**config.mk**
```make
export PLATFORM = ihp-sg13g2
export DESIGN_NAME = mem_port_arbiter
export DESIGN_NICKNAME = d
export VERILOG_FILES = /design/src/rtl/mem_port_arbiter.sv
export SDC_FILE = /design/constraint.sdc
export NUM_CORES = 1
export LEC_CHECK = 0
export ABC_AREA = 1
export BUFFER_PORTS_ARGS = -buffer_cell sg13g2_buf_2
export CORE_MARGIN = 18
export CORE_UTILIZATION = 40
export CTS_CLUSTER_SIZE = 8
export DETAILED_ROUTE_END_ITERATION = 8
export MAX_ROUTING_LAYER = Metal4
export PLACE_DENSITY = 0.81
export SLEW_MARGIN = 15
export SYNTH_ARGS = -nofsm -noshare
export SYNTH_HDL_FRONTEND = slang
export SYNTH_SLANG_ARGS = --single-unit
```
**constraint.sdc**
```tcl
create_clock -name clk_i -period 1.1 [get_ports clk_i]
set_input_delay 0.11 -clock clk_i [delete_from_list [all_inputs] [get_ports clk_i]]
set_output_delay 0.11 -clock clk_i [all_outputs]
set_load 0.01 [all_outputs]
```
**src/rtl/mem_port_arbiter.sv**
```systemverilog
// Arbiter sharing one synchronous-read vector memory between the pipeline (P) and host loader (H).
// Optional grant/stall statistics counters are built when ARB_STATS_EN is defined.
module mem_port_arbiter #(
  parameter int unsigned ADDR_BITS     = 6,
  parameter int unsigned DATA_W        = 64,
  parameter int unsigned HOST_MAX_WAIT = 4
) (
  input  logic                 clk_i,
  input  logic                 rst_i,
  input  logic                 p_req_i,
  input  logic                 p_we_i,
  input  logic [ADDR_BITS-1:0] p_addr_i,
  input  logic [DATA_W-1:0]    p_wd_i,
  output logic                 p_stall_o,
  output logic [DATA_W-1:0]    p_rd_o,
  output logic                 p_valid_o,
  input  logic                 h_req_i,
  input  logic                 h_we_i,
  input  logic [ADDR_BITS-1:0] h_addr_i,
  input  logic [DATA_W-1:0]    h_wd_i,
  output logic                 h_gnt_o,
  output logic [DATA_W-1:0]    h_rd_o,
  output logic                 h_valid_o,
  output logic                 mem_we_o,
  output logic [ADDR_BITS-1:0] mem_a_o,
  output logic [DATA_W-1:0]    mem_wd_o,
  input  logic [DATA_W-1:0]    mem_rd_i
`ifdef ARB_STATS_EN
  ,
  output logic [15:0]          stat_hgnt_o,
  output logic [15:0]          stat_stall_o
`endif
);

  localparam logic [3:0] WAIT_MAX = 4'(HOST_MAX_WAIT);

  logic                 h_win;
  logic                 p_gnt;
  logic [3:0]           wait_q, wait_d;
  logic [ADDR_BITS-1:0] last_a_q;
  logic                 s1_rd_q, s1_rd_d;
  logic                 s1_h_q, s1_h_d;
  logic [DATA_W-1:0]    p_rd_q, h_rd_q;
  logic                 p_valid_q, h_valid_q;

  // Grants are gated by reset so every output reads 0 while rst_i is low.
  always_comb begin
    h_win = rst_i & h_req_i & (~p_req_i | (wait_q == WAIT_MAX));
    p_gnt = rst_i & p_req_i & ~h_win;

    p_stall_o = rst_i & p_req_i & ~p_gnt;
    h_gnt_o   = h_win;

    mem_we_o = 1'b0;
    mem_a_o  = last_a_q;
    mem_wd_o = '0;
    if (h_win) begin
      mem_we_o = h_we_i;
      mem_a_o  = h_addr_i;
      mem_wd_o = h_wd_i;
    end else if (p_gnt) begin
      mem_we_o = p_we_i;
      mem_a_o  = p_addr_i;
      mem_wd_o = p_wd_i;
    end

    if (h_win || !h_req_i) begin
      wait_d = '0;
    end else if (wait_q == WAIT_MAX) begin
      wait_d = wait_q;
    end else begin
      wait_d = wait_q + 4'd1;
    end

    s1_rd_d = (h_win & ~h_we_i) | (p_gnt & ~p_we_i);
    s1_h_d  = h_win;
  end

  always_ff @(posedge clk_i or negedge rst_i) begin
    if (!rst_i) begin
      wait_q    <= '0;
      last_a_q  <= '0;
      s1_rd_q   <= 1'b0;
      s1_h_q    <= 1'b0;
      p_rd_q    <= '0;
      h_rd_q    <= '0;
      p_valid_q <= 1'b0;
      h_valid_q <= 1'b0;
    end else begin
      wait_q    <= wait_d;
      last_a_q  <= mem_a_o;
      s1_rd_q   <= s1_rd_d;
      s1_h_q    <= s1_h_d;
      p_valid_q <= 1'b0;
      h_valid_q <= 1'b0;
      // Stage 2: memory data for last cycle's read lands in its owner's holding register.
      if (s1_rd_q) begin
        if (s1_h_q) begin
          h_rd_q    <= mem_rd_i;
          h_valid_q <= 1'b1;
        end else begin
          p_rd_q    <= mem_rd_i;
          p_valid_q <= 1'b1;
        end
      end
    end
  end

  assign p_rd_o    = p_rd_q;
  assign p_valid_o = p_valid_q;
  assign h_rd_o    = h_rd_q;
  assign h_valid_o = h_valid_q;

`ifdef ARB_STATS_EN
  logic [15:0] stat_hgnt_q, stat_hgnt_d;
  logic [15:0] stat_stall_q, stat_stall_d;

  always_comb begin
    stat_hgnt_d  = stat_hgnt_q;
    stat_stall_d = stat_stall_q;
    if (h_win && (stat_hgnt_q != '1)) begin
      stat_hgnt_d = stat_hgnt_q + 16'd1;
    end
    if (p_stall_o && (stat_stall_q != '1)) begin
      stat_stall_d = stat_stall_q + 16'd1;
    end
  end

  always_ff @(posedge clk_i or negedge rst_i) begin
    if (!rst_i) begin
      stat_hgnt_q  <= '0;
      stat_stall_q <= '0;
    end else begin
      stat_hgnt_q  <= stat_hgnt_d;
      stat_stall_q <= stat_stall_d;
    end
  end

  assign stat_hgnt_o  = stat_hgnt_q;
  assign stat_stall_o = stat_stall_q;
`endif

endmodule

```
# Word level (Yosys, flattened, before mapping)

Cells that the tools add are included.

Equal/unequal tests: 2
$add $sub $neg: 1
Mux-type cells: 12
Reductions and logical operators: 4
Bitwise logic cells: 15

Operator list:

| cell                                          | count |
|---|---|
| two-way mux 64 bit                            | 2 |
| two-way mux 6 bit                             | 2 |
| two-way mux 4 bit                             | 2 |
| AND 1 bit                                     | 7 |
| two-way mux 1 bit                             | 6 |
| NOT 1 bit                                     | 6 |
| adder 4 x 1 -> 4 bit, second input constant   | 1 |
| == test 4 x 3 -> 1 bit, second input constant | 1 |
| AND reduction 2 bit                           | 2 |
| inequality test 2 bit, second input constant  | 1 |
| bitwise OR 1 bit                              | 2 |
| zero test 1 bit                               | 1 |
| logical OR 1 bit                              | 1 |

Bits of input ports: 210
Flip-flop bits (word level): 142

# Logic depth before layout (Yosys ltp)

Gate-level depths: netlist of run 1.

Depth after elaboration: 7
Depth in mapped cells: 11
Gate-level depth less buffers: 9

# Least setup slack after synthesis of run 1

No wires, ideal clock.

Kind: reg2reg
From: reg wait_q[2]
To: reg last_a_q[0]
Setup slack: 0.110 ns
Data arrival time: 0.852 ns
Stages on the path, launching flop included: 12
Required time: 0.962 ns
Setup time: 0.138 ns
Cells stage by stage: dfrbpq_1 inv_2 nor2_2 nand2_2 nand2_2 nand2_2 nor2b_2 buf_8 buf_16 nor2b_1 nand2_1 nand2_1

Longest elaborated chain between the ends: 7

RTL lines:

| element                    | line | RTL |
|---|---|---|
| start: declaration         | 39   | `logic [3:0] wait_q, wait_d;` |
| start signal: assignment   | 90   | `wait_q <= wait_d;` |
| == test 4 x 3 -> 1 bit (*) | 48   | `h_win = rst_i & h_req_i & (~p_req_i \| (wait_q == WAIT_MAX));` |
| bitwise OR 1 bit (*)       | 48   |  |
| AND 1 bit (*)              | 48   |  |
| NOT 1 bit                  | 49   | `p_gnt = rst_i & p_req_i & ~h_win;` |
| AND 1 bit                  | 49   |  |
| two-way mux 6 bit          | 61   | `end else if (p_gnt) begin` |
| two-way mux 6 bit (*)      | 57   | `if (h_win) begin` |
| net mem_a_o[0]             | 25   | `output logic [ADDR_BITS-1:0] mem_a_o,` |
| end signal: assignment     | 91   | `last_a_q <= mem_a_o;` |
| end: declaration           | 40   | `logic [ADDR_BITS-1:0] last_a_q;` |

The timed path passes the listed nets; every way through them passes the cells marked *.
A chain may end at the register's enable or synchronous reset.

# Final worst setup path of run 1

From: reg wait_q[0]
To: out mem_wd_o[33]

Longest elaborated chain between the ends: 7

RTL lines:

| element                    | line | RTL |
|---|---|---|
| == test 4 x 3 -> 1 bit (*) | 48   |  |
| bitwise OR 1 bit (*)       | 48   |  |
| AND 1 bit (*)              | 48   |  |
| NOT 1 bit                  | 49   |  |
| AND 1 bit                  | 49   |  |
| two-way mux 64 bit         | 61   |  |
| two-way mux 64 bit (*)     | 57   |  |
| end: declaration           | 26   | `output logic [DATA_W-1:0] mem_wd_o,` |

Mark *: on every way between the ends. The rest lies on a longest branch, timed or not.

==> impl_metrics.csv, run 1 <==
group,metric,value,unit
critical_path,path_delay_family,"simple AND/OR/NAND/NOR gates",
synth,netlist-cell-type-count,20,
cts,tritoncts,"done",
finish,drive_gt1_share,40.6,%
grt,grt_max_degree,17,
critical_path,arrival,1.36,ns
grt,grt_pass1_wl,59100,um
grt,grt_pass1_vias,7781,
job,maxCapViolCount,0,
synth,synth_top_area_cell,"dfrbpq_1",
timing,drv_fanout,1,
synth,synthTopCellsByArea,"dfrbpq_1, o21ai_1, nand2_1",
route,wire_per_inst,29.2,um
timing,rsz0062_at_grt,"true",
power_and_ir_drop,peakVddDrop,26.6,mV
finish,instances_no_fill,1405,
cts,cts_buffer_depth,3,
critical_path,cp_cell_sequence,"nor2_2, nand2_2, nand2_2, nand2_2, nor2b_2, buf_8, buf_8, buf_8, nand2_1, o21ai_1, buf_2",
grt,gr-total-overflow,0,
synth,ys_ff_latch,142,
timing,setup_viol,74,
cts,numCtsBuffers,49,
timing,hold_viol,0,
floorplan,placementRows,45,
route,viasPerCell,5.53,
critical_path,slowest_delay,0.18,ns
floorplan,die_h,209,um
floorplan,initial_utilization,41.0,%
run_status,outcome,"finished, violations left",
place,io_buffers,412,
critical_path,cp.required,0.99,ns
timing,tns,-22.38,ns
run_status,violations,"max-fanout violations, negative setup slack",
power_and_ir_drop,p_per_area,933,nW/um^2
place,dpl.cell_count,1265,
timing,timing.slew.headroom,90.7,%
hold_path,hp-class,"input pin to flop",
timing,slew_viol_final,0,
floorplan,dieArea,43900,sq um
finish,diodes,0,
timing,period_minus_slack,1.47,ns
synth,synth-seq-area-share,57.8,%
critical_path,path_class,"flop to primary output",
synth,syn_area,12000,sq um
place,hpwl,28500,um
timing,max_freq,0.680,GHz
cts,clock_sinks,142,
synth,synth_nets,985,
route,drtAntennaViolNets,0,
route,drt-total-wl,41100,um
finish,finalNetCount,1603,
critical_path,critPathSlowestCell,"dfrbpq_1",
finish,area_growth,63.0,%
synth,synthTopCellsByCount,"nand2_1, dfrbpq_1, inv_1",
route,routed-via-count,7767,
timing,worst_slack,-0.370,ns
critical_path,crit_buf_inv,4,
power_and_ir_drop,total_power,18.3,mW
floorplan,nWellTaps,0,
synth,yosysMostFrequentCell,"nand2_1",
cts,worstSkewPairLatency,0.37,ns
floorplan,core,29400,sq um
synth,synth_cells,775,
timing,post-route-period-util,134,%
cts,clockRootBuffer,"buf_8",
cts,clk_pin_slew,0.02,ns
power_and_ir_drop,p_leak,830,nW
timing,skew,0.0143,ns
synth,ys.warnings.count,1,
route,drtIter0Drc,476,
synth,synth_ff_type,"dfrbpq_1",
timing,worst_pin_slew,0.234,ns
critical_path,cp-end-kind,"primary output",
route,first_pass_iters,4,
place,place_congestion,0.818,
synth,synth_top_area_share,57.8,%
route,drc_errors,0,
floorplan,io_pins,413,
critical_path,critPathLaunchType,"flop",
floorplan,die_x,209,um
grt,grt_usage,16.5,%
critical_path,path_max_fanout,6,
cts,htreeDepth,5,
grt,antenna_found_initial,0,
synth,syn_area_per_cell,15.5,sq um
finish,filler_cell_count,1280,
==> layout by cell type, fill, tap and decap left out, drive strengths merged <==
cell type	n
a21oi	65
o21ai	130
xor2	1
dlygate4sd3	69
buf	592
xnor2	1
nor2b	10
nand2b	7
nor2	68
nand3	6
nand2	158
dfrbpq	142
inv	156
==> final timing paths <==
path	slack [ns]	from	cells after the start	end
max	-0.37	wait_q[0]$_DFFE_PN0P_	11	mem_wd_o[33]
min in group asynchronous	0.24	rst_i	3	h_rd_o[56]$_DFFE_PN0P_
min	0.02	h_addr_i[2]	4	last_a_q[2]$_DFF_PN0_
max reg2reg	0	wait_q[0]$_DFFE_PN0P_	13	last_a_q[5]$_DFF_PN0_
min reg2reg	0.29	h_rd_o[62]$_DFFE_PN0P_	2	h_rd_o[62]$_DFFE_PN0P_
max in group asynchronous	0.49	rst_i	4	h_rd_o[2]$_DFFE_PN0P_
==> kinds of logic after synthesis <==
family,after synthesis,synth area share (%)
and+or+nand+nor,249,15.9
AOI/OAI and AO/OA,195,14.7
buffers and inverters,187,11.4
DFF,142,57.8
xor gates and xnor gates,2,0.241
==> repair_timing <==
item | 4_1_cts | 5_1_grt
pin swaps | 3 | 4
hold endpoints to repair | 132 | 0
hold buffers | 69 | 0
cloned | 0 | 0
resized for setup | 38 | 22
endpoints found under the setup margin | 78 | 86
setup buffers | 10 | 2
==> where the power goes <==
group / switching (mW) / internal [mW] / total, mW
Sequential: 0.471 / 8.39 / 8.86
Clock: 1.96 / 4.35 / 6.30
Combinational: 1.62 / 1.53 / 3.15
==> sequential cells by signal, indices dropped and copies added, names as in the netlist <==
name       flops
s1_rd_q        1
p_rd_o        64
p_valid_o      1
h_valid_o      1
wait_q         4
h_rd_o        64
s1_h_q         1
last_a_q       6
==> routing by layer <==
layer   GRT usage (%)  up-vias  routed length, um  share of wire, %
Metal1              -     3763                  -                 -
Metal2           29.9     3639              20600                50
Metal5              -        -                  0                 0
Metal3           18.1      365              17800                43
Metal4           1.14        0               2680               6.5
==> stage by stage <==
step	utilization (%)	hold WS (ns)	area, sq um	setup WS, ns
4_1_cts	66.2	0.00758	19500	-0.361
3_5_place_dp	56.0	0.276	16500	-0.0675
6_report	66.8	0.0202	19600	-0.370
3_3_place_gp	56.0	0.274	16400	-0.0325
5_1_grt	66.8	0.0282	19600	-0.453
2_1_floorplan	-	0.191	12000	0.110
==> cell type report <==
| class | count | area, sq um | share of cell area (%) |
|---|---|---|---|
| Inverter | 142 | 777 | 3.96 |
| Sequential cell | 142 | 6960 | 35.5 |
| Multi-Input combinational cell | 446 | 3780 | 19.3 |
| Timing Repair Buffer | 612 | 6530 | 33.3 |
| Clock buffer | 49 | 1500 | 7.66 |
| Clock inverter | 14 | 76.2 | 0.388 |
==> tightest hold or removal path, stage by stage <==
cell and delay [ns]:
buf_2 0.06, nand2_1 0.04, nand2_1 0.06, buf_1 0.07
Power figures use the tool's default switching activity.
==> run 2: changes to the inputs <==
Settings changed: BUFFER_PORTS_ARGS -buffer_cell sg13g2_buf_2 to default, DONT_BUFFER_PORTS from default to 1, PLACE_DENSITY 0.81 to 0.64.
==> run 2 against run 1 <==
  * The flow finishes with violations (negative hold slack, max-fanout violations, negative setup slack)
  * Sequential share of layout area rose by 6.8 points
  * Flip-flop and latch count did not move
  * Count of clock-buffer cells in the layout did not move
  * First-iteration DRC count fell by 31%
  * Hold slack got worse by 0.17 ns
  * Largest power group unchanged
  * Largest cell class unchanged
  * Core utilization fell by 11 points
==> impl_metrics.csv, run 2 (synthesized netlist as in run 1, its figures left out) <==
group,metric,value,unit
grt,antenna_found_initial,0,
floorplan,placementRows,45,
floorplan,die_h,209,um
critical_path,path_max_fanout,8,
cts,cts_buffer_depth,3,
cts,clk_pin_slew,0.03,ns
finish,final_common_cell,"inv_1",
timing,timing.slew.headroom,92.3,%
cts,htreeDepth,5,
timing,slew_viol_final,0,
route,wire_per_inst,32.2,um
grt,grt_max_degree,145,
power_and_ir_drop,power.net_switching,3.51,mW
finish,area_growth,36.9,%
route,drtAntennaViolNets,0,
finish,finalNetCount,1242,
place,place_congestion,0.890,
run_status,outcome,"finished, violations left",
finish,final_util,56.1,%
finish,register_area,6960,sq um
route,first_pass_iters,4,
grt,grt_pass1_wl,48200,um
job,maxCapViolCount,0,
critical_path,r2r_start,"wait_q[2]$_DFFE_PN0P_",
critical_path,cp-end-kind,"primary output",
power_and_ir_drop,p_seq_share,54.7,%
route,drc_errors,0,
power_and_ir_drop,clkPwrFrac,36.5,%
route,drt-total-wl,33600,um
critical_path,reg2regPathDepth,12,
cts,holdBufCountCts,78,
hold_path,hp-class,"input pin to async pin",
grt,gr-total-overflow,0,
timing,hold_ws,-0.152,ns
run_status,violations,"negative hold slack, max-fanout violations, negative setup slack",
grt,grt_usage,13.5,%
route,routed-via-count,6163,
place,io_buffers,0,
power_and_ir_drop,p_int,13.5,mW
route,viasPerCell,5.90,
timing,rsz0062_at_grt,"true",
timing,worst_pin_slew,0.193,ns
cts,clockRootBuffer,"buf_8",
timing,post-route-period-util,134,%
grt,grt_pass1_vias,6197,
cts,worstSkewPairLatency,0.37,ns
floorplan,nWellTaps,0,
timing,skew,0.00562,ns
place,dpl.cell_count,887,
timing,drv_fanout,1,
timing,hold_viol,142,
power_and_ir_drop,pwr-share-comb,8.8,%
critical_path,arrival,1.37,ns
power_and_ir_drop,switching_share,20.6,%
cts,tritoncts,"done",
finish,drive_gt1_share,20.3,%
floorplan,dieArea,43900,sq um
power_and_ir_drop,p_leak,988,nW
route,drtIter0Drc,327,
power_and_ir_drop,peakVddDrop,12.5,mV
finish,diodes,0,
finish,multi_input_area,3820,sq um
floorplan,core,29400,sq um
finish,final_cell_mix,"inv_1, dfrbpq_1, o21ai_1, nand2_1, dlygate4sd3_1",
finish,filler_cell_count,1404,
critical_path,critPathLaunchType,"flop",
floorplan,die_x,209,um
timing,worst_slack,-0.377,ns
timing,period_minus_slack,1.48,ns
finish,instances_no_fill,1044,
power_and_ir_drop,p_per_area,1030,nW/um^2
timing,max_freq,0.677,GHz
place,hpwl,24700,um
timing,setup_viol,73,
critical_path,rr_endpoint,"last_a_q[2]$_DFF_PN0_",
cts,clock_sinks,142,
critical_path,cp.required,0.99,ns
floorplan,initial_utilization,41.0,%
cts,numCtsBuffers,49,
critical_path,path_class,"flop to primary output",
critical_path,rrSetupSlack,0.01,ns
floorplan,io_pins,413,
[run 2: routing by layer]
metal	global-route usage (%)	vias to the layer above	wire length [um]
Metal1	-	3051	-
Metal2	22.8	2912	15900
Metal3	16.5	200	16300
Metal4	0.390	0	1320
Metal5	-	-	0
[run 2: per-stage QoR]
stage                     total power, mW  cell area [sq um]  hold WS, ns  setup TNS, ns  worst slack, ns
final                                17.0              16500       -0.152         -23.91           -0.377
after global routing                 17.6              16500       -0.117         -31.89           -0.483
after CTS                            17.0              16100       -0.135         -26.01           -0.398
after detailed placement             10.5              13000        0.200         -0.714          -0.0549
after global placement               10.5              13000        0.202        -0.0903          -0.0263
after floorplan                      9.83              12000        0.191              0            0.110
[run 2: how the worst max path moves through the flow]
| stage | from | depth (start not counted) | slack, ns | to |
|---|---|---|---|---|
| 2_1_floorplan | wait_q[2]$_DFFE_PN0P_ | 11 | 0.11 | last_a_q[0]$_DFF_PN0_ |
| 3_3_place_gp | rst_i | 7 | -0.03 | mem_wd_o[47] |
| 4_1_cts | wait_q[2]$_DFFE_PN0P_ | 12 | -0.40 | mem_wd_o[55] |
| 5_1_grt | wait_q[2]$_DFFE_PN0P_ | 12 | -0.48 | mem_wd_o[47] |
| 3_5_place_dp | wait_q[2]$_DFFE_PN0P_ | 11 | -0.05 | last_a_q[4]$_DFF_PN0_ |
| 6_report | wait_q[2]$_DFFE_PN0P_ | 13 | -0.38 | mem_a_o[1] |
[run 2: area by class of cell]
cell class / count / share of cell area, %
clock buffer: 49 / 9.13
clock inverter: 14 / 0.462
inverter: 142 / 4.72
multi-input combinational: 446 / 23.2
sequential: 142 / 42.2
timing repair buffer: 251 / 20.3
[run 2: repair_timing]
action / in CTS / in global routing
setup buffers: 8 / 12
endpoints found under the hold margin: 244 / 66
pin swaps: 3 / 8
endpoints found under the setup margin: 80 / 79
gates resized for setup: 33 / 47
[run 2: worst max-delay path, cell delays in order (launching register included)]
cell and delay, ns:
dfrbpq_1 0.18, inv_2 0.03, nor2_2 0.06, nand2_2 0.05, nand2_2 0.03, nand2_2 0.07
nor2b_2 0.08, buf_8 0.11, buf_1 0.09, buf_8 0.08, nor2b_1 0.03, nand2_1 0.04
nand2_2 0.05, buf_4 0.08
[run 2: power groups by stage]
stage / sequential (mW) / combinational (mW) / clock, mW
after detailed placement: 9.38 / 1.16 / 0
after global routing: 9.41 / 1.67 / 6.53
after floorplan: 8.99 / 0.841 / 0
final: 9.31 / 1.50 / 6.22
after CTS: 9.34 / 1.39 / 6.26
after global placement: 9.36 / 1.10 / 0
==> run 3: changes to the inputs <==
Settings changed: CORE_MARGIN 18 to default.
==> run 3 against run 2 <==
  * The flow still finishes with violations (negative hold slack, max-fanout violations, negative setup slack)
  * Global-route usage fell by 0.14 points
  * Largest power group unchanged
  * Register-to-register slack barely moved
  * Count of clock-buffer cells in the layout did not move
  * Combinational power fell by 5%
  * Hold slack improved by 0.038 ns
  * Clock power barely moved
  * Die area fell by 0.95%
  * Maximum frequency barely moved
  * Core utilization fell by 1.9 points
  * Sequential share of layout area rose by 1.5 points
==> impl_metrics.csv, run 3 (synthesized netlist as in run 1, its figures left out) <==
group,metric,value,unit
run_status,outcome,"finished, violations left",
run_status,violations,"negative hold slack, max-fanout violations, negative setup slack",
timing,skew,0.0121,ns
critical_path,cp.required,0.99,ns
power_and_ir_drop,p_leak,1010,nW
critical_path,cp_cell_sequence,"inv_4, nor2_2, nand2_2, nand2_2, nand2_2, nor2b_2, buf_2, buf_8, buf_8, nand2_1, o21ai_1",
critical_path,critPathLaunchType,"flop",
job,maxCapViolCount,0,
finish,drive_gt1_share,17.7,%
cts,clock_sinks,142,
route,drtIter0Drc,365,
timing,worst_pin_slew,0.810,ns
power_and_ir_drop,pwr-share-comb,8.4,%
floorplan,dieArea,43500,sq um
grt,grt_pass1_vias,6087,
cts,tritoncts,"done",
route,routed-via-count,5994,
grt,grt_pass1_wl,46900,um
critical_path,arrival,1.37,ns
timing,max_freq,0.678,GHz
timing,slew_viol_final,0,
grt,grt_usage,13.4,%
power_and_ir_drop,power.net_switching,3.51,mW
power_and_ir_drop,clkPwrFrac,36.7,%
place,hpwl,24000,um
power_and_ir_drop,total_power,17.0,mW
timing,timing.slew.headroom,67.7,%
critical_path,reg2regPathDepth,12,
floorplan,core,29400,sq um
critical_path,critPathSlowestCell,"dfrbpq_2",
power_and_ir_drop,p_int,13.4,mW
critical_path,crit_buf_inv,4,
critical_path,slowest_delay,0.19,ns
grt,gr-total-overflow,0,
critical_path,cp-end-kind,"primary output",
cts,numCtsBuffers,49,
finish,area_growth,32.2,%
power_and_ir_drop,peakVddDrop,14.9,mV
timing,worst_slack,-0.376,ns
cts,worstSkewPairLatency,0.37,ns
timing,rsz0062_at_grt,"true",
hold_path,hp-class,"input pin to async pin",
timing,setup_viol,73,
timing,post-route-period-util,134,%
grt,grt_max_degree,145,
timing,hold_viol,113,
timing,drv_fanout,2,
critical_path,path_delay_family,"simple AND/OR/NAND/NOR gates",
cts,cts_buffer_depth,3,
route,wire_per_inst,34.0,um
critical_path,cp.depth,11,
timing,hold_ws,-0.114,ns
timing,tns,-21.99,ns
critical_path,rr_endpoint,"last_a_q[2]$_DFF_PN0_",
finish,final_cell_mix,"inv_1, dfrbpq_1, o21ai_1, nand2_1, dlygate4sd3_1",
floorplan,die_x,208,um
critical_path,crit_top_cell,"nand2_2",
cts,clockRootBuffer,"buf_8",
route,first_pass_iters,4,
critical_path,path_class,"flop to primary output",
critical_path,path_max_fanout,8,
timing,period_minus_slack,1.48,ns
cts,htreeDepth,5,
floorplan,placementRows,45,
floorplan,nWellTaps,0,
route,dr_wl_metal3,15900,um
cts,clk_pin_slew,0.02,ns
power_and_ir_drop,switching_share,20.7,%
route,metal2_length,15700,um
floorplan,io_pins,413,
critical_path,crit_start,"wait_q[2]$_DFFE_PN0P_",
finish,final_common_cell,"inv_1",
power_and_ir_drop,p_per_area,1070,nW/um^2
route,routed-wl-metal4,1600,um
route,drtAntennaViolNets,0,
route,viasPerCell,6.12,
critical_path,rrSetupSlack,0.01,ns
route,drc_errors,0,
grt,antenna_found_initial,0,
place,place_congestion,0.916,
finish,diodes,0,
route,top_layer_used,"Metal4",
power_and_ir_drop,p_seq_share,54.8,%
floorplan,initial_utilization,41.0,%
floorplan,die_h,208,um
finish,finalNetCount,1177,
critical_path,crit_path_end,"mem_wd_o[20]",
finish,filler_cell_count,1473,
place,io_buffers,0,
route,drt-total-wl,33300,um
critical_path,r2r_start,"wait_q[2]$_DFFE_PN0P_",
[run 3: cell types whose count changed in the layout (fill, tap and decap cells not counted), moves of 4 or more]
cell	before	now
buf_1	62	43
buf_4	10	6
nand2_1	118	111
buf_8	59	63
buf_2	70	26
nand2_2	40	47
[run 3: worst reg2reg max path, delay by kind of cell (launching register included)]
family	cells	stage delay [ns]
and+or+nand+nor	8	0.48
DFF	1	0.19
buffers and inverters	4	0.29
[run 3: layout make-up]
class	instances	area (sq um)	area share, %
Clock buffer	49	1500	9.45
Clock inverter	14	76.2	0.479
Timing Repair Buffer	186	2750	17.3
Inverter	142	780	4.90
Multi-Input combinational cell	446	3840	24.1
Sequential cell	142	6960	43.7
[run 3: layer usage]
metal	global-route usage, %	up-vias
Metal5	-	-
Metal4	0.439	0
Metal2	22.9	2852
Metal1	-	2914
Metal3	16.1	228
[run 3: power by group through the flow]
| stage | clock (mW) | sequential [mW] | combinational (mW) |
|---|---|---|---|
| final | 6.23 | 9.30 | 1.43 |
| after global routing | 6.50 | 9.41 | 1.60 |
| after CTS | 6.23 | 9.33 | 1.33 |
| after detailed placement | 0 | 9.36 | 1.10 |
| after global placement | 0 | 9.36 | 1.05 |
| after floorplan | 0 | 8.99 | 0.841 |
[run 3: timing repair]
item                       in CTS  in global routing
pin swaps                       6                  9
hold buffers                   77                  1
hold endpoints to repair      234                 29
setup endpoints to repair      75                 78
setup buffers                   5                  4
gates resized for setup        32                 48
[run 3: worst min-delay path by stage]
stage                       from                     end  slack (ns)  depth (start not counted)
finish                     rst_i  h_rd_o[46]$_DFFE_PN0P_       -0.11                          0
global route               rst_i  h_rd_o[46]$_DFFE_PN0P_     -0.0006                          0
CTS                        rst_i  h_rd_o[48]$_DFFE_PN0P_       -0.13                          0
detailed placement        p_we_i       s1_rd_q$_DFF_PN0_        0.22                          1
global placement    mem_rd_i[24]  p_rd_o[24]$_DFFE_PN0P_        0.23                          2
floorplan                 p_we_i       s1_rd_q$_DFF_PN0_        0.19                          1
[run 3: metrics by stage]
step	setup slack [ns]	area (sq um)	std cells	util, %
final	-0.376	15900	979	54.2
after floorplan	0.110	12000	775	-
after CTS	-0.390	15600	975	53.1
after global routing	-0.472	15900	979	54.2
after global placement	-0.00525	12500	830	42.7
after detailed placement	-0.0289	12500	830	42.7
